===== src/rtl/wb_pkg.sv =====
// Shared types and constants for the register-file write-back unit.
package wb_pkg;

  localparam int unsigned XLEN  = 64;
  localparam int unsigned AW    = 5;
  localparam int unsigned NREGS = 1 << AW;

  typedef struct packed {
    logic [AW-1:0]   rd;
    logic [XLEN-1:0] data;
  } wb_entry_t;

  typedef enum logic {
    SRC_MEM = 1'b0,
    SRC_ALU = 1'b1
  } wb_src_e;

  // Occupancy/pending-counter width able to hold the value DEPTH itself.
  function automatic int unsigned wb_cnt_w(input int unsigned depth);
    return $clog2(depth) + 1;
  endfunction

endpackage


===== src/rtl/wb_queue.sv =====
// Circular write-back queue: dual enqueue (mem slot first, alu second), single pop.
// With WB_BYPASS_EN defined it also exports an age-ordered view of live entries.
module wb_queue
  import wb_pkg::*;
#(
  parameter int unsigned DEPTH = 4
) (
  input  logic                        clk,
  input  logic                        rst,
  input  logic                        i_push_mem,
  input  wb_entry_t                   i_mem_ent,
  input  logic                        i_push_alu,
  input  wb_entry_t                   i_alu_ent,
  input  logic                        i_pop,
  output logic [wb_cnt_w(DEPTH)-1:0]  o_count,
  output wb_entry_t                   o_head
`ifdef WB_BYPASS_EN
  ,
  output logic [DEPTH-1:0]            o_age_valid,
  output wb_entry_t [DEPTH-1:0]       o_age_ent
`endif
);

  localparam int unsigned PW = $clog2(DEPTH);
  localparam int unsigned CW = wb_cnt_w(DEPTH);

  wb_entry_t       r_slot [DEPTH];
  logic [PW-1:0]   r_wr_ptr;
  logic [PW-1:0]   r_rd_ptr;
  logic [CW-1:0]   r_count;

  logic [PW-1:0]   w_alu_ptr;
  logic [PW-1:0]   w_wr_adv;
  logic [CW-1:0]   w_count_nxt;

  // The alu entry lands one slot behind the mem entry when both push.
  always_comb begin
    w_alu_ptr   = r_wr_ptr + PW'(i_push_mem);
    w_wr_adv    = PW'(i_push_mem) + PW'(i_push_alu);
    w_count_nxt = r_count + CW'(i_push_mem) + CW'(i_push_alu) - CW'(i_pop);
  end

  always_ff @(posedge clk) begin
    if (rst) begin
      r_wr_ptr <= '0;
      r_rd_ptr <= '0;
      r_count  <= '0;
    end else begin
      r_wr_ptr <= r_wr_ptr + w_wr_adv;
      r_rd_ptr <= r_rd_ptr + PW'(i_pop);
      r_count  <= w_count_nxt;
    end
  end

  // Payload storage needs no reset: only slots covered by r_count are ever observed.
  always_ff @(posedge clk) begin
    if (i_push_mem) begin
      r_slot[r_wr_ptr] <= i_mem_ent;
    end
    if (i_push_alu) begin
      r_slot[w_alu_ptr] <= i_alu_ent;
    end
  end

  always_comb begin
    o_count = r_count;
    o_head  = r_slot[r_rd_ptr];
  end

`ifdef WB_BYPASS_EN
  // Slot i of the view is the i-th oldest entry; higher index means younger.
  always_comb begin
    o_age_valid = '0;
    o_age_ent   = '0;
    for (int unsigned i = 0; i < DEPTH; i++) begin
      o_age_valid[i] = (CW'(i) < r_count);
      o_age_ent[i]   = r_slot[r_rd_ptr + PW'(i)];
    end
  end
`endif

endmodule


===== src/rtl/wb_writeback_unit.sv =====
// Register-file write-back producer: queues ALU/load results, retires one per cycle,
// and tracks pending writes for RAW hazard queries. WB_BYPASS_EN enables forwarding.
module wb_writeback_unit
  import wb_pkg::*;
#(
  parameter int unsigned DEPTH = 4
) (
  input  logic                        clk,
  input  logic                        rst,
  input  logic                        alu_valid,
  output logic                        alu_ready,
  input  logic [AW-1:0]               alu_rd,
  input  logic [XLEN-1:0]             alu_data,
  input  logic                        mem_valid,
  output logic                        mem_ready,
  input  logic [AW-1:0]               mem_rd,
  input  logic [XLEN-1:0]             mem_data,
  output logic [AW-1:0]               rd_addr,
  output logic [XLEN-1:0]             rd_data,
  output logic                        reg_write,
  input  logic [AW-1:0]               q_rs1_addr,
  input  logic [AW-1:0]               q_rs2_addr,
  output logic                        q_rs1_busy,
  output logic                        q_rs2_busy,
  output logic [XLEN-1:0]             q_rs1_fwd,
  output logic [XLEN-1:0]             q_rs2_fwd,
  output logic [wb_cnt_w(DEPTH)-1:0]  wb_count
);

  localparam int unsigned CW = wb_cnt_w(DEPTH);

  logic [CW-1:0]   w_count;
  wb_entry_t       w_head;
  wb_entry_t       w_mem_ent;
  wb_entry_t       w_alu_ent;
  logic            w_empty;
  logic            w_pop;
  logic [CW-1:0]   w_free;
  logic            w_push_mem;
  logic            w_push_alu;

  logic [CW-1:0]   r_pend     [NREGS];
  logic [CW-1:0]   w_pend_nxt [NREGS];

`ifdef WB_BYPASS_EN
  logic [DEPTH-1:0]      w_age_valid;
  wb_entry_t [DEPTH-1:0] w_age_ent;
`endif

  // Free slots include the entry popped this cycle; mem wins the last slot.
  always_comb begin
    w_empty    = (w_count == '0);
    w_pop      = !w_empty;
    w_free     = CW'(DEPTH) - w_count + CW'(!w_empty);
    mem_ready  = (w_free >= CW'(1));
    alu_ready  = (w_free >= CW'(2)) | ((w_free >= CW'(1)) & !mem_valid);
    w_push_mem = mem_valid & mem_ready & (mem_rd != '0);
    w_push_alu = alu_valid & alu_ready & (alu_rd != '0);
    w_mem_ent  = '{rd: mem_rd, data: mem_data};
    w_alu_ent  = '{rd: alu_rd, data: alu_data};
  end

  wb_queue #(
    .DEPTH (DEPTH)
  ) u_queue (
    .clk         (clk),
    .rst         (rst),
    .i_push_mem  (w_push_mem),
    .i_mem_ent   (w_mem_ent),
    .i_push_alu  (w_push_alu),
    .i_alu_ent   (w_alu_ent),
    .i_pop       (w_pop),
    .o_count     (w_count),
    .o_head      (w_head)
`ifdef WB_BYPASS_EN
    ,
    .o_age_valid (w_age_valid),
    .o_age_ent   (w_age_ent)
`endif
  );

  // A write in the reset cycle is suppressed so discarded entries never reach the file.
  always_comb begin
    reg_write = w_pop & !rst;
    rd_addr   = w_head.rd;
    rd_data   = w_head.data;
    wb_count  = w_count;
  end

  // Pending-write counters; same-cycle enqueue and pop on one register cancel.
  always_comb begin
    for (int unsigned r = 0; r < NREGS; r++) begin
      w_pend_nxt[r] = r_pend[r]
                    + CW'(w_push_mem && (mem_rd == AW'(r)))
                    + CW'(w_push_alu && (alu_rd == AW'(r)))
                    - CW'(w_pop && (w_head.rd == AW'(r)));
    end
  end

  always_ff @(posedge clk) begin
    if (rst) begin
      for (int unsigned r = 0; r < NREGS; r++) begin
        r_pend[r] <= '0;
      end
    end else begin
      for (int unsigned r = 0; r < NREGS; r++) begin
        r_pend[r] <= w_pend_nxt[r];
      end
    end
  end

  always_comb begin
    q_rs1_busy = (r_pend[q_rs1_addr] != '0);
    q_rs2_busy = (r_pend[q_rs2_addr] != '0);
  end

`ifdef WB_BYPASS_EN
  // Walk oldest to youngest so the youngest match is the one left standing.
  always_comb begin
    q_rs1_fwd = '0;
    q_rs2_fwd = '0;
    for (int unsigned i = 0; i < DEPTH; i++) begin
      if (w_age_valid[i] && (w_age_ent[i].rd == q_rs1_addr)) begin
        q_rs1_fwd = w_age_ent[i].data;
      end
      if (w_age_valid[i] && (w_age_ent[i].rd == q_rs2_addr)) begin
        q_rs2_fwd = w_age_ent[i].data;
      end
    end
  end
`else
  always_comb begin
    q_rs1_fwd = '0;
    q_rs2_fwd = '0;
  end
`endif

endmodule


===== config.mk =====
export PLATFORM = ihp-sg13g2
export DESIGN_NAME = wb_writeback_unit
export DESIGN_NICKNAME = d
export VERILOG_FILES = /design/src/rtl/wb_pkg.sv /design/src/rtl/wb_queue.sv /design/src/rtl/wb_writeback_unit.sv
export SDC_FILE = /design/constraint.sdc
export NUM_CORES = 1
export LEC_CHECK = 0
export CORE_ASPECT_RATIO = 1.4
export CORE_MARGIN = 25
export CORE_UTILIZATION = 55
export DETAILED_ROUTE_END_ITERATION = 10
export DONT_BUFFER_PORTS = 1
export PLACE_DENSITY = 0.71
export SYNTH_ARGS = -nofsm -noshare
export SYNTH_HDL_FRONTEND = slang
export SYNTH_SLANG_ARGS = --single-unit

===== constraint.sdc =====
create_clock -name clk -period 3.9 [get_ports clk]
set_clock_uncertainty 0.2 [all_clocks]
set_input_delay 0.39 -clock clk [delete_from_list [all_inputs] [get_ports clk]]
set_output_delay 0.39 -clock clk [all_outputs]
set_load 0.01 [all_outputs]

===== ihp-sg13g2_excerpts/config.mk =====
# Some lines of ihp-sg13g2/config.mk
# The design's config.mk overrides what is set with ?=.
export DONT_USE_CELLS += \
sg13g2_lgcp_1 \
sg13g2_sighold \
sg13g2_slgcp_1 \
sg13g2_dfrbp_2
export IO_PLACER_V ?= Metal2
export IO_PLACER_H ?= Metal3
export MIN_ROUTING_LAYER    ?= Metal2
export MAX_ROUTING_LAYER    ?= Metal5

===== ihp-sg13g2_excerpts/tech.lef =====
# Some lines of ihp-sg13g2/lef/sg13g2_tech.lef
LAYER Metal1
  TYPE ROUTING ;
  DIRECTION HORIZONTAL ;
  PITCH 0.42 ;
  WIDTH 0.16 ;
END Metal1
LAYER Metal2
  TYPE ROUTING ;
  DIRECTION VERTICAL ;
  PITCH 0.48 ;
  WIDTH 0.20 ;
END Metal2
LAYER Metal3
  TYPE ROUTING ;
  DIRECTION HORIZONTAL ;
  PITCH 0.42 ;
  WIDTH 0.20 ;
END Metal3
LAYER Metal4
  TYPE ROUTING ;
  DIRECTION VERTICAL ;
  PITCH 0.48 ;
  WIDTH 0.20 ;
END Metal4
LAYER Metal5
  TYPE ROUTING ;
  DIRECTION HORIZONTAL ;
  PITCH 0.42 ;
  WIDTH 0.20 ;
END Metal5
# Some lines of ihp-sg13g2/lef/sg13g2_stdcell.lef
SITE CoreSite
  CLASS CORE ;
  SIZE 0.48 BY 3.78 ;
END CoreSite

===== ihp-sg13g2_excerpts/setRC.tcl =====
# Some lines of ihp-sg13g2/setRC.tcl
# Resistance in kohm and capacitance in pF, per um of wire. Final timing uses extracted values instead.
set_layer_rc -layer Metal2 -resistance 2.53519E-03 -capacitance 1.69121E-04
set_layer_rc -layer Metal3 -resistance 1.54329E-03 -capacitance 1.82832E-04
set_layer_rc -layer Metal4 -resistance 6.31424E-04 -capacitance 1.66454E-04
set_layer_rc -layer Metal5 -resistance 6.84051E-04 -capacitance 8.57431E-05
set_wire_rc -signal -resistance 2.07259E-03 -capacitance 1.73072E-04
set_wire_rc -clock -resistance 2.48603E-03 -capacitance 1.44812E-04

===== ihp-sg13g2_excerpts/cells.lib =====
/* Parts of the Liberty data used for synthesis and timing (excerpt, values as in the source).
   Cells: for some kinds of gate, the type with the most instances after synthesis of run 1. Some
   cells of the worst setup path after layout of run 1 are included. Delay tables are given for some
   arcs of that path. Where several tables fit an arc's edges, the slowest sets its delay; tables
   that set no delay on this path are left out. The other tables are samples, cut to their first
   index points. Other cells, attributes and tables are omitted. */
/* ihp-sg13g2/lib/sg13g2_stdcell_typ_1p20V_25C.lib */
library (sg13g2_stdcell_typ_1p20V_25C) {
  delay_model : table_lookup;
  capacitive_load_unit (1,pf);
  leakage_power_unit : "1pW";
  time_unit : "1ns";
  voltage_unit : "1V";
  nom_temperature : 25;
  nom_voltage : 1.2;
  operating_conditions (sg13g2_stdcell_typ_1p20V_25C) {
    process : 1;
    temperature : 25;
    voltage : 1.2;
  }
  lu_table_template (TIMING_DELAY_7x7ds1) {
    variable_1 : input_net_transition;
    variable_2 : total_output_net_capacitance;
  }
  power_lut_template (passive_POWER_7x1ds1) {
    variable_1 : input_transition_time;
  }
  cell (sg13g2_a21oi_1) {
    area : 9.072;
    pin (Y) {
      direction : "output";
      function : "!((A1*A2)+B1)";
      max_capacitance : 0.3;
      timing () {
        related_pin : "B1";
        timing_sense : negative_unate;
        timing_type : combinational;
        when : "(A1 * !A2)";
        cell_rise (TIMING_DELAY_7x7ds1) {
          index_1 ("0.0186, 0.0966, 0.174, 0.3294, 0.6408, 1.263, 2.5074");
          index_2 ("0.001, 0.0234, 0.039, 0.0648, 0.108, 0.18, 0.3");
          values ( \
            "0.0442518, 0.177882, 0.26846, 0.41776, 0.667508, 1.08338, 1.7764", \
            "0.0714742, 0.213119, 0.303945, 0.453705, 0.703854, 1.11994, 1.81422", \
            "0.0880628, 0.246723, 0.338496, 0.488213, 0.738568, 1.15557, 1.84807", \
            "0.110441, 0.306734, 0.407092, 0.56081, 0.811394, 1.22783, 1.92065", \
            "0.141166, 0.397947, 0.520893, 0.695059, 0.958079, 1.3774, 2.0701", \
            "0.181362, 0.523613, 0.681658, 0.900786, 1.2082, 1.66193, 2.36418", \
            "0.233712, 0.687653, 0.901985, 1.1898, 1.58521, 2.13159, 2.91669" \
          );
        }
      }
    }
    pin (A1) {
      direction : "input";
      capacitance : 0.00301392;
      rise_capacitance : 0.00298592;
      fall_capacitance : 0.00304192;
    }
    pin (A2) {
      direction : "input";
      capacitance : 0.00304949;
      rise_capacitance : 0.00309582;
      fall_capacitance : 0.00300316;
    }
    pin (B1) {
      direction : "input";
      capacitance : 0.00287829;
      rise_capacitance : 0.0029488;
      fall_capacitance : 0.00280779;
    }
  }
  cell (sg13g2_a22oi_1) {
    area : 10.8486;
    cell_leakage_power : 138.865;
    pin (Y) {
      direction : "output";
      function : "!((A1*A2)+(B1*B2))";
      max_capacitance : 0.3;
    }
    pin (A1) {
      direction : "input";
      capacitance : 0.00310361;
      rise_capacitance : 0.00308057;
      fall_capacitance : 0.00312665;
    }
    pin (A2) {
      direction : "input";
      capacitance : 0.00309569;
      rise_capacitance : 0.00314706;
      fall_capacitance : 0.00304433;
    }
    pin (B1) {
      direction : "input";
      capacitance : 0.00303787;
      rise_capacitance : 0.00317505;
      fall_capacitance : 0.0029007;
    }
    pin (B2) {
      direction : "input";
      capacitance : 0.00301539;
      rise_capacitance : 0.00307879;
      fall_capacitance : 0.002952;
    }
  }
  cell (sg13g2_buf_1) {
    area : 7.2576;
    cell_leakage_power : 110.317;
    pin (X) {
      direction : "output";
      function : "A";
      max_capacitance : 0.3;
    }
    pin (A) {
      direction : "input";
      capacitance : 0.00226339;
      rise_capacitance : 0.00229273;
      fall_capacitance : 0.00223405;
    }
  }
  cell (sg13g2_dfrbpq_1) {
    area : 48.9888;
    cell_leakage_power : 510.516;
    pin (Q) {
      direction : "output";
      function : "IQ";
      max_capacitance : 0.3;
    }
    pin (CLK) {
      direction : "input";
      capacitance : 0.00276968;
      rise_capacitance : 0.00296935;
      fall_capacitance : 0.00253673;
      internal_power () {
        rise_power (passive_POWER_7x1ds1) {
          index_1 ("0.0186, 0.0966, 0.174");
          values ( \
            "0.0110468, 0.0106605, 0.0106869" \
          );
        }
      }
    }
    pin (D) {
      direction : "input";
      capacitance : 0.00141962;
      rise_capacitance : 0.00140953;
      fall_capacitance : 0.00142972;
    }
    pin (RESET_B) {
      direction : "input";
      capacitance : 0.00508666;
      rise_capacitance : 0.00509659;
      fall_capacitance : 0.00507838;
    }
    ff (IQ,IQN) {
      clear : "RESET_B'";
      clocked_on : "CLK";
      next_state : "D";
    }
  }
  cell (sg13g2_nand2_1) {
    area : 7.2576;
    cell_leakage_power : 81.2456;
    pin (Y) {
      direction : "output";
      function : "!(A*B)";
      max_capacitance : 0.3;
      timing () {
        related_pin : "A";
        timing_sense : negative_unate;
        timing_type : combinational;
        cell_rise (TIMING_DELAY_7x7ds1) {
          index_1 ("0.0186, 0.0966, 0.174, 0.3294, 0.6408, 1.263, 2.5074");
          index_2 ("0.001, 0.0234, 0.039, 0.0648, 0.108, 0.18, 0.3");
          values ( \
            "0.022718, 0.0868603, 0.130096, 0.20142, 0.320847, 0.520133, 0.85146", \
            "0.0437056, 0.129513, 0.174291, 0.246105, 0.365471, 0.565524, 0.89649", \
            "0.0541793, 0.163308, 0.213434, 0.287968, 0.407899, 0.606988, 0.938816", \
            "0.0673349, 0.215685, 0.278617, 0.36541, 0.493274, 0.695091, 1.0268", \
            "0.0822709, 0.29173, 0.37664, 0.49014, 0.644312, 0.865312, 1.20561", \
            "0.0964593, 0.388683, 0.511224, 0.665425, 0.871485, 1.1448, 1.53076", \
            "0.10454, 0.507495, 0.681373, 0.905076, 1.19194, 1.56387, 2.05647" \
          );
        }
      }
    }
    pin (A) {
      direction : "input";
      capacitance : 0.00288593;
      rise_capacitance : 0.00292764;
      fall_capacitance : 0.00284422;
    }
    pin (B) {
      direction : "input";
      capacitance : 0.00297812;
      rise_capacitance : 0.00309603;
      fall_capacitance : 0.0028602;
    }
  }
  cell (sg13g2_nor2b_1) {
    area : 9.072;
    pin (Y) {
      direction : "output";
      function : "!(A+!B_N)";
      max_capacitance : 0.3;
      timing () {
        related_pin : "A";
        timing_sense : negative_unate;
        timing_type : combinational;
        cell_fall (TIMING_DELAY_7x7ds1) {
          index_1 ("0.0186, 0.0966, 0.174, 0.3294, 0.6408, 1.263, 2.5074");
          index_2 ("0.001, 0.0234, 0.039, 0.0648, 0.108, 0.18, 0.3");
          values ( \
            "0.0218649, 0.0737125, 0.108211, 0.165156, 0.260477, 0.419347, 0.684112", \
            "0.0430792, 0.119788, 0.157283, 0.215415, 0.310776, 0.469645, 0.734273", \
            "0.0544813, 0.15415, 0.198173, 0.261727, 0.359744, 0.518857, 0.783385", \
            "0.0687593, 0.205549, 0.262289, 0.339516, 0.449647, 0.615229, 0.880707", \
            "0.0872191, 0.280762, 0.358065, 0.460062, 0.597672, 0.79008, 1.07372", \
            "0.108967, 0.384378, 0.495463, 0.635317, 0.822715, 1.06855, 1.40809", \
            "0.130693, 0.515384, 0.677396, 0.882971, 1.1426, 1.48354, 1.92662" \
          );
        }
      }
    }
    pin (A) {
      direction : "input";
      capacitance : 0.00292348;
      rise_capacitance : 0.00299738;
      fall_capacitance : 0.00284958;
    }
    pin (B_N) {
      direction : "input";
      capacitance : 0.00226593;
      rise_capacitance : 0.00229613;
      fall_capacitance : 0.00223574;
    }
  }
}

Word level (Yosys, flattened, before mapping)
Memory sizes are Yosys's and may differ from the RTL's. A register that Yosys moved wholly into a read port is not among the register bits.
Cells that the tools add are included.
{ "classes": {"n_mux": 40, "n_eq_ne": 93, "bitwise_logic": 39, "n_lt_le_gt_ge": 2, "n_addsub": 105, "reduce_logical": 107} }
{ "ops": {"columns": ["cell", "n"], "rows": [
  ["== test 5 bit, second input constant", 48],
  ["adder 3 x 1 -> 3 bit", 67],
  ["== test 5 x 4 -> 1 bit, second input constant", 24],
  ["subtractor 3 x 1 -> 3 bit", 33],
  ["logical AND 1 bit", 96],
  ["2-to-1 mux 3 bit", 32],
  ["== test 5 x 3 -> 1 bit, second input constant", 12],
  ["bitwise OR 1 bit", 33],
  ["== test 5 x 2 -> 1 bit, second input constant", 6],
  ["== test 5 x 1 -> 1 bit, second input constant", 3],
  ["logical NOT 5 bit", 3],
  ["nonzero test 5 bit", 2],
  ["2-to-1 mux 1 bit", 7],
  ["AND 1 bit", 6],
  ["nonzero test 3 bit", 2],
  ["adder 2 x 1 -> 2 bit", 2],
  [">= comparator 3 x 1 -> 1 bit, second input constant", 1],
  [">= comparator 3 x 2 -> 1 bit, second input constant", 1],
  ["logical NOT 1 bit", 3],
  ["logical NOT 3 bit", 1],
  ["subtractor 3 bit, first input constant", 1],
  ["adder 1 x 1 -> 2 bit", 1],
  ["adder 2 bit", 1],
  ["2-to-1 mux 2 bit", 1]
]} }
{ "totals": {"regBits": 7, "inputBits": 152, "word_cells": 391, "memories": 2, "mem_bits_rw": 372, "out_inout_bits": 205} }
{ "memory_table": {"columns": ["memory", "depth", "width", "read_ports", "rd_clocked_by_memory_dff", "write_ports", "line_no", "text"], "rows": [
  ["u_queue.r_slot", 4, 69, 1, 1, 2, "wb_queue.sv:27", "wb_entry_t r_slot [DEPTH];"],
  ["r_pend", 32, 3, 34, 0, 32, "wb_writeback_unit.sv:42", "logic [CW-1:0] r_pend [NREGS];"]
]} }

Longest topological paths before layout
Gate-level depths: netlist of run 1.
{ "logic_depth": {"depth_word": 12, "ltp_mapped": 15, "mapped_depth_nobuf": 7} }

Modules after synthesis
Synthesis of run 1 repeated with hierarchy kept, for this count alone.
{ "hier_totals": {"cells_unflattened": 2962, "hier_area_um2": 45726.8} }
{ "by_module_without_submodules": {"columns": ["module", "n_inst", "seq_area_each_um2", "area_each_um2", "cells_per_inst"], "rows": [
  ["wb_queue", 1, 13863.8, 27329.1, 1568],
  ["wb_writeback_unit", 1, 4702.9, 18397.7, 1394]
]} }

Least setup slack after synthesis of run 1
OpenSTA, ideal clock, no wires.
{ "synth_timing": {"kind": "input to output", "startpoint": "input q_rs1_addr[0]", "endpoint": "output q_rs1_busy", "path_buffers": 1, "stages": 5, "t_required_ps": 3310, "arrival_ps": 1311, "setup_slack_ps": 1999, "cell_sequence": "buf_1 -> mux4_1 -> mux4_1 -> nor2b_1 -> a21oi_1"} }
{ "synth_via": {"elab_chain_cells": 2} }
{ "synth_lines": {"columns": ["item", "line_no", "text"], "rows": [
  ["from (decl)", "wb_writeback_unit.sv:21", "input logic [AW-1:0] q_rs1_addr,"],
  ["memory (32 x 3 bit)", null, null],
  ["nonzero test 3 bit", "wb_writeback_unit.sv:113", "q_rs1_busy = (r_pend[q_rs1_addr] != '0);"],
  ["to (decl)", "wb_writeback_unit.sv:23", "output logic q_rs1_busy,"]
]} }
No other way between the ends.

Cells and area after synthesis of run 1, for the excerpt's cell types
{ "synth_cell_usage": {"columns": ["cell_type", "n", "total_area_um2"], "rows": [
  ["nand2_1", 527, 3824.8],
  ["dfrbpq_1", 379, 18566.8],
  ["buf_1", 275, 1995.8],
  ["a22oi_1", 210, 2278.2],
  ["nor2b_1", 41, 372.0],
  ["a21oi_1", 32, 290.3],
  ["other types (34)", 1278, 16558.2],
  ["all cells", 2742, 43886.0]
]} }

Worst setup path after layout of run 1, arc by arc
Extracted parasitics: loads include the wires, and delays are computed at the effective capacitance, not at the whole load.
{ "layout_launch": {"kind": "register to register", "launch_clk_at_ns": 0.2788} }
{ "layout_path_arcs": {"columns": ["cell_type", "arc", "edges", "wire_delay_in_ns", "input_slew_ns", "fanout", "output_load_pF", "cell_delay_ns"], "rows": [
  ["dfrbpq_1", "CLK->Q", "rise->rise", 0.0000, 0.0246, 6, 0.0249, 0.2284],
  ["nor2b_1", "A->Y", "rise->fall", 0.0004, 0.1069, 7, 0.0360, 0.1549],
  ["nand2_1", "A->Y", "fall->rise", 0.0006, 0.1260, 3, 0.0368, 0.1819],
  ["nand3_1", "B->Y", "rise->fall", 0.0003, 0.1651, 8, 0.0498, 0.4092],
  ["a21oi_1", "B1->Y", "fall->rise", 0.0020, 0.4224, 8, 0.0433, 0.4671],
  ["buf_1", "A->X", "rise->rise", 0.0005, 0.4178, 8, 0.0500, 0.2887],
  ["buf_1", "A->X", "rise->rise", 0.0016, 0.2094, 8, 0.0419, 0.2292],
  ["buf_1", "A->X", "rise->rise", 0.0009, 0.1763, 8, 0.0462, 0.2338],
  ["a22oi_1", "A2->Y", "rise->fall", 0.0019, 0.1936, 1, 0.0024, 0.1099],
  ["dlygate4sd3_1", "A->X", "fall->fall", 0.0000, 0.0621, 1, 0.0049, 0.3966],
  ["nand2_1", "A->Y", "fall->rise", 0.0001, 0.0422, 1, 0.0051, 0.0420]
]} }
{ "layout_path_end": {"arrival_ns": 3.0288, "t_required_ns": 3.8554, "setup_slack_ns": 0.8265} }

==> results by group, run 1 <==
CTS
  • Sink Count: 379
  • Clock tree root driver cell: buf_16
  • Post-CTS setup buffers: 0
  • Worst skew pair latency: about 0.28 ns
  • CTS H-Tree Depth: 3
  • Clock buffer depth: 3
  • CTS Buf Count: 57
  • Post-CTS resize count: 0
  • CTS tree: done
  • CTS clk-pin slew, worst paths: 0.02 ns

Placed design
  • Buffers on Ports: 0
  • HPWL Detailed: 78800 µm
  • GPL Wtd Cong: 0.611
  • Pre-CTS setup slack: 1.07 ns

Power and ir drop
  • Lkg Pwr: 2200 nW
  • Comb pwr share: 0.189
  • Flop pwr share: 0.557
  • Clock share of power: 0.253
  • Peak VDD IR: 5.85 mV
  • Pwr dens: approximately 270 nW/µm²
  • Sw Share: 0.234
  • Switching pwr: just over 3 mW
  • Power Internal: 10.1 mW

Drt
  • Via Count: between 20000 and 25000
  • WL/cell: 32.7 µm
  • Antenna Nets Post-Route: 0
  • DR pass1 iterations: 7
  • Vias per cell: 6.56
  • Wirelength, routed: 103000 µm
  • DRC Markers: 0
  • Initial drt markers: 1529

Global route
  • Largest net degree at the start of global routing: 120
  • Tot GR Track Use: 0.116
  • Global-route wire length before repair: between 150000 and 200000 µm
  • Initial antenna violation count: 0
  • Vias in the first global route: 19487
  • Grt ovf: 0

Floorplanning
  • I/O pin cnt: 357
  • Total core area: roughly 79000 µm²
  • Die height: 384 µm
  • Rows: between 80 and 90
  • Die area: 111000 µm²
  • Die Wd: slightly below 300 µm
  • Tap cell count: 0
  • Starting density of the core: 0.554

STA
  • Hold_ws: -0.00760 ns
  • Pins over their fanout limit: 0
  • Slew HR: 0.784
  • Tightest Pin Transition: roughly 0.54 ns
  • RSZ-0062 raised after global routing: false
  • TNS Setup: 0 ns
  • Final worst path period need: 3.07 ns
  • Final hold vios: 6
  • Final setup vio count: 0
  • Max Freq: approximately 330 MHz
  • Setup WS post-layout: 0.827 ns
  • Tcrit/Tclk final: 0.788
  • Slew Limit Fails: 0

Layout
  • Fraction of layout cells with a size suffix above 1: 0.0281
  • Commonest non-fill, non-tap cell in the layout: nand2_1
  • Reg area: 18600 µm²
  • Most frequent cells in the layout: nand2_1 (527), dfrbpq_1 (379), tiehi (379)
  • Area of the multi-input gates: 20700 µm²
  • Layout area overhead: 10.7%
  • Nets: 3287
  • N_diodes: 0
  • Filler cells: 4001

Synthesis
  • Avg Cell Area, Syn: 16.0 µm²
  • #FFs+latches synth: 379
  • Syn. warnings: 1
  • Mapped Cells: 2742
  • Post-synthesis sequential area ratio: 0.423
  • Ys flop type: dfrbpq_1
  • Synth unique cells: 40
  • Mapped Area: 43900 µm²

Hold path
  • HP Class: input pin to flop

Setup path
  • CP startpoint kind: flop
  • CP arrival: 3.03 ns
  • Crit path kind: flop to flop
  • Most Frequent Cell on Critical Path: buf_1
  • Worst path max stage delay: 0.47 ns
  • Crit path max-delay cell type: a21oi_1
  • Critical Path End Type: flop
  • CP Max Fanout: 8
  • Req. time, crit path: 3.86 ns
  • CP delay by family, top: buffers and inverters
  • Buf/Inv on CP: 4
  • Critical path, cell by cell: nor2b_1 > nand2_1 > nand3_1 > a21oi_1 > buf_1 > buf_1 > buf_1 > a22oi_1 > dlygate4sd3_1 > nand2_1

Flow run
  • Max-cap viol count: 0

Status
  • Status: finished, violations left
  • Violated checks: hold timing
==> power groups by stage <==
stage | registers, mW | clock network (mW) | logic, mW
CTS | 7.35 | 3.36 | 2.47
detailed placement | 7.39 | 0 | 2.40
floorplan | 7.18 | 0 | 2.09
global placement | 7.35 | 0 | 2.34
finish | 7.35 | 3.34 | 2.50
global route | 7.43 | 3.50 | 2.75
==> layout make-up <==
| type | instances | area share |
|---|---|---|
| timing repair buffer | 280 | 0.0583 |
| clock buffer | 58 | 0.0541 |
| tie | 507 | 0.0757 |
| multi-input combinational | 1870 | 0.425 |
| sequential | 379 | 0.382 |
| inverter | 40 | 0.00448 |
==> cell families (layout without fill, tap and decap cells) <==
logic type | Yosys count | in the layout | synth area share
buf+inv | 491 | 378 | 0.106
other cells | 2 | 507 | 0.000331
flops | 379 | 379 | 0.423
mux | 119 | 119 | 0.0901
compound gates | 462 | 462 | 0.111
xor+xnor | 140 | 140 | 0.0463
simple gates | 1149 | 1149 | 0.224
==> sequential cells by signal (all words and copies together) (netlist names) <==
signal	flops
u_queue.r_slot	276
r_pend	96
u_queue.o_count	3
u_queue.r_rd_ptr	2
u_queue.r_wr_ptr	2
==> cells in the mapped netlist (18+ instances only) <==
master | instances | area share
buf_4 | 59 | 0.020
o21ai_1 | 163 | 0.034
buf_1 | 275 | 0.045
nand4_1 | 58 | 0.014
buf_8 | 31 | 0.017
mux4_1 | 90 | 0.078
a21oi_1 | 32 | 0.0066
a22oi_1 | 210 | 0.052
and4_1 | 18 | 0.0060
nand3_1 | 52 | 0.011
xor2_1 | 32 | 0.011
nor2_1 | 130 | 0.021
and2_1 | 53 | 0.011
inv_1 | 40 | 0.0050
mux2_1 | 29 | 0.012
nand2_1 | 527 | 0.087
buf_2 | 84 | 0.017
a221oi_1 | 43 | 0.014
nor4_1 | 24 | 0.0060
dfrbpq_1 | 379 | 0.42
and3_1 | 19 | 0.0055
xnor2_1 | 108 | 0.036
nand2b_1 | 81 | 0.017
nor2b_1 | 41 | 0.0085
nor3_1 | 86 | 0.018
==> what timing repair did <==
item | 4_1_cts | 5_1_grt
hold endpoints to repair | 85 | 10
endpoints found under the setup margin | 0 | 0
hold buffers | 78 | 10
==> worst reg2reg max path: stages (launching register included) <==
cell and delay (ns):
dfrbpq_1 0.23, nor2b_1 0.16, nand2_1 0.18, nand3_1 0.41, a21oi_1 0.47, buf_1 0.29, buf_1 0.23, buf_1 0.23
a22oi_1 0.11, dlygate4sd3_1 0.40, nand2_1 0.04
==> metal layers <==
metal | wire, µm | global-route usage
Metal3 | 42700 | 0.172
Metal4 | 6540 | 0.00693
Metal5 | 280 | 0.000521
Metal2 | 53000 | 0.299
==> stage by stage <==
step | cell area (µm²) | utilization | instances | power (mW)
2_1_floorplan | 47600 | - | 3247 | 9.27
3_3_place_gp | 44500 | 0.562 | 2988 | 9.69
3_5_place_dp | 44500 | 0.562 | 2988 | 9.79
4_1_cts | 48400 | 0.611 | 3124 | 13.2
5_1_grt | 48600 | 0.613 | 3134 | 13.7
6_report | 48600 | 0.613 | 3134 | 13.2
==> path summary, 6_finish.rpt <==
path	from	slack [ns]	depth (start not counted)	to
max	u_queue.o_count[1]	0.83	10	u_queue.r_slot[2][25]
min	rst	-0.008	1	r_pend[22][0]
max reg2reg	u_queue.o_count[1]	0.83	10	u_queue.r_slot[2][25]
min reg2reg	u_queue.r_slot[3][27]	0.08	2	u_queue.r_slot[3][27]
(Power assumes the default switching activity.)
==> inputs of run 2 (changes only) <==
Settings changed: PLACE_DENSITY 0.71 to 0.73.
Clock period 3.9 ns to 2.7 ns, I/O delays scaled along.
==> results by group, run 2 (synthesis gave the netlist of run 1 again) <==
STA
  • Final setup vio count: 0 (unchanged)
  • Slew HR: 0.771 (-0.0130)
  • TNS Setup: 0 ns (unchanged)
  • Final worst path period need: 2.56 ns (-0.516 ns)
  • Tcrit/Tclk final: 0.947 (+0.159)
  • Hold_ws: 0.0804 ns (+0.0880 ns)
  • Pins over their fanout limit: 0 (unchanged)
  • Final hold vios: 0 (-6)
  • Max Freq: 391 MHz (+20%)
  • Tightest Pin Transition: 0.575 ns (+0.0326 ns)
  • Slew Limit Fails: 0 (unchanged)
  • RSZ-0062 raised after global routing: false

Layout
  • Reg area: 18600 µm² (unchanged)
  • Most frequent cells in the layout: nand2_1 (527), dfrbpq_1 (379), tiehi (379)
  • Fraction of layout cells with a size suffix above 1: 0.0322 (+0.00417)
  • N_diodes: 0 (unchanged)
  • Area of the multi-input gates: 20700 µm² (about the same)
  • Flip-flop count of the largest register after layout: 276 (unchanged)
  • Filler cells: 3823 (-4.4%)
  • Core Util, Final: 0.640 (+0.0261)
  • Commonest non-fill, non-tap cell in the layout: nand2_1
  • Layout area overhead: 15.4%
  • Nets: 3440 (+4.7%)
  • Most flops, register: u_queue.r_slot

CTS
  • CTS clk-pin slew, worst paths: 0.03 ns (about the same)
  • Clock tree root driver cell: buf_16
  • Sink Count: 379 (unchanged)
  • Clock buffer depth: 3 (unchanged)
  • CTS Buf Count: 57 (unchanged)
  • Worst skew pair latency: 0.28 ns (about the same)
  • CTS H-Tree Depth: 3 (unchanged)
  • CTS tree: done

Power and ir drop
  • Comb pwr share: 0.203 (+0.014)
  • Clock share of power: 0.249 (-0.004)
  • Peak VDD IR: 8.10 mV (+39%)
  • Switching pwr: 4.64 mW (+50%)
  • Pwr dens: 382 nW/µm² (+41%)
  • Lkg Pwr: 2120 nW (-3.5%)
  • Flop pwr share: 0.548 (-0.009)
  • Sw Share: 0.239 (+0.00512)
  • Power, Total: 19.4 mW (+47%)
  • Power Internal: 14.7 mW (+46%)

Global route
  • Global Route Metal2 Usage: 0.317 (+0.0183)
  • Vias in the first global route: 20600 (+5.7%)
  • Global-route wire length before repair: 159000 µm (+5.5%)
  • Tot GR Track Use: 0.123 (+0.00659)
  • Grt Metal4 use: 0.0100 (+0.00312)
  • Busiest grt layer: Metal2
  • Grt ovf: 0 (unchanged)
  • Initial antenna violation count: 2 (+2)
  • Largest net degree at the start of global routing: 103 (-14%)
  • Global Route Metal3 Usage: 0.177 (+0.00550)

Drt
  • DRC Markers: 0 (unchanged)
  • DRT Metal2 WL: 55400 µm (+4.5%)
  • Metal4 routed WL: 8850 µm (+35%)
  • Detail Route Metal3 WL: 44300 µm (+3.8%)
  • Vias per cell: 6.62 (+1.0%)
  • Via Count: 21773 (+6.0%)
  • Initial drt markers: 1822 (+19%)
  • Wirelength, routed: 109000 µm (+6.4%)
  • DR pass1 iterations: 5 (-2)
  • WL/cell: 33.2 µm (+1.5%)
  • Antenna Nets Post-Route: 0 (unchanged)

Setup path
  • Reg-to-reg endpoint: u_queue.r_slot[0][23]
  • Worst path max stage delay: 0.41 ns (-0.06 ns)
  • Most Frequent Cell on Critical Path: buf_1
  • Worst Setup SP: u_queue.o_count[0]
  • CP startpoint kind: flop
  • Critical path, cell by cell: or2_1 > nand2_1 > nand3_1 > a21oi_1 > buf_1 > buf_1 > buf_1 > a22oi_1 > dlygate4sd3_1 > nand2_1
  • Crit path max-delay cell type: dlygate4sd3_1
  • CP Max Fanout: 8 (unchanged)
  • Buf/Inv on CP: 4 (unchanged)
  • Critical Path End Type: flop
  • Crit path kind: flop to flop
  • Reg2Reg Depth: 10 (unchanged)
  • Req. time, crit path: 2.67 ns (-1.19 ns)
  • CP delay by family, top: buffers and inverters
  • RR Startpoint: u_queue.o_count[0]
  • CP arrival: 2.52 ns (-0.51 ns)
  • R2R Setup Slk: 0.14 ns (-0.68 ns)

Floorplanning
  • Die area: 111000 µm² (unchanged)
  • Total core area: 79200 µm² (unchanged)
  • Starting density of the core: 0.554 (unchanged)
  • Die height: 384 µm (unchanged)
  • I/O pin cnt: 357 (unchanged)
  • Rows: 88 (unchanged)
  • Die Wd: 289 µm (unchanged)
  • Tap cell count: 0 (unchanged)

Flow run
  • Max-cap viol count: 0 (unchanged)

Hold path
  • Hold EP: u_queue.r_slot[3][11]
  • Hold Crit Depth: 2 (+1)
  • Hold wc startpoint: u_queue.r_slot[3][11]
  • HP Class: flop to flop

Placed design
  • GPL Wtd Cong: 0.607 (-0.67%)
  • HPWL Detailed: 79700 µm (+1.1%)
  • Buffers on Ports: 0 (unchanged)

Status
  • Status: complete, no violations
run 2: cell types whose count changed in the layout (fill, tap and decap cells not counted), sizes merged:
cell | previous run | this run
buf | 250 | 304
dlygate4sd3 | 88 | 187
run 2: layout make-up:
cell class | count | share of cell area
tie cells | 507 | 0.0726
multi-input cells | 1870 | 0.408
repair buffers | 433 | 0.0966
inverters | 40 | 0.00430
clock buffers | 58 | 0.0519
flip-flops and latches | 379 | 0.367
run 2: timing repair:
action / 4_1_cts / 5_1_grt
hold buffers: 187 / 0
endpoints found under the setup margin: 7 / 73
setup buffers: 0 / 1
pin swaps: 0 / 1
hold endpoints to repair: 368 / 0
gates resized for setup: 2 / 6
run 2: metrics by stage:
stage | std cells | setup WS [ns] | area (µm²)
global placement | 3021 | 0.183 | 44800
CTS | 3266 | 0.0127 | 50500
floorplan | 3247 | 0.924 | 47600
detailed placement | 3021 | 0.111 | 44800
finish | 3287 | 0.143 | 50700
global route | 3287 | 0.00349 | 50700
run 2: power groups by stage:
| stage | combinational (mW) | sequential (mW) | clock, mW |
|---|---|---|---|
| floorplan | 3.02 | 10.4 | 0 |
| global placement | 3.44 | 10.6 | 0 |
| detailed placement | 3.52 | 10.7 | 0 |
| CTS | 3.84 | 10.6 | 4.84 |
| global route | 4.29 | 10.7 | 5.04 |
| finish | 3.93 | 10.6 | 4.82 |
run 2: tightest hold or removal path, cell delays in order, from the launching register on:
cell,delay (ns)
dfrbpq_1,0.17
nand2_1,0.03
o21ai_1,0.04
run 2: routing by layer:
| metal | part of all wire | vias up |
|---|---|---|
| Metal1 | - | 10336 |
| Metal2 | 0.51 | 10112 |
| Metal3 | 0.41 | 1282 |
| Metal4 | 0.081 | 43 |
| Metal5 | 0.0051 | - |
run 2: worst max-delay path by stage:
stage	to	slack, ns	depth (start not counted)
5_1_grt	u_queue.r_slot[0][23]	0.003	10
3_3_place_gp	u_queue.r_slot[1][41]	0.18	9
2_1_floorplan	r_pend[25][1]	0.92	11
3_5_place_dp	u_queue.r_slot[1][41]	0.11	9
4_1_cts	u_queue.r_slot[0][59]	0.01	10
6_report	u_queue.r_slot[0][23]	0.14	10
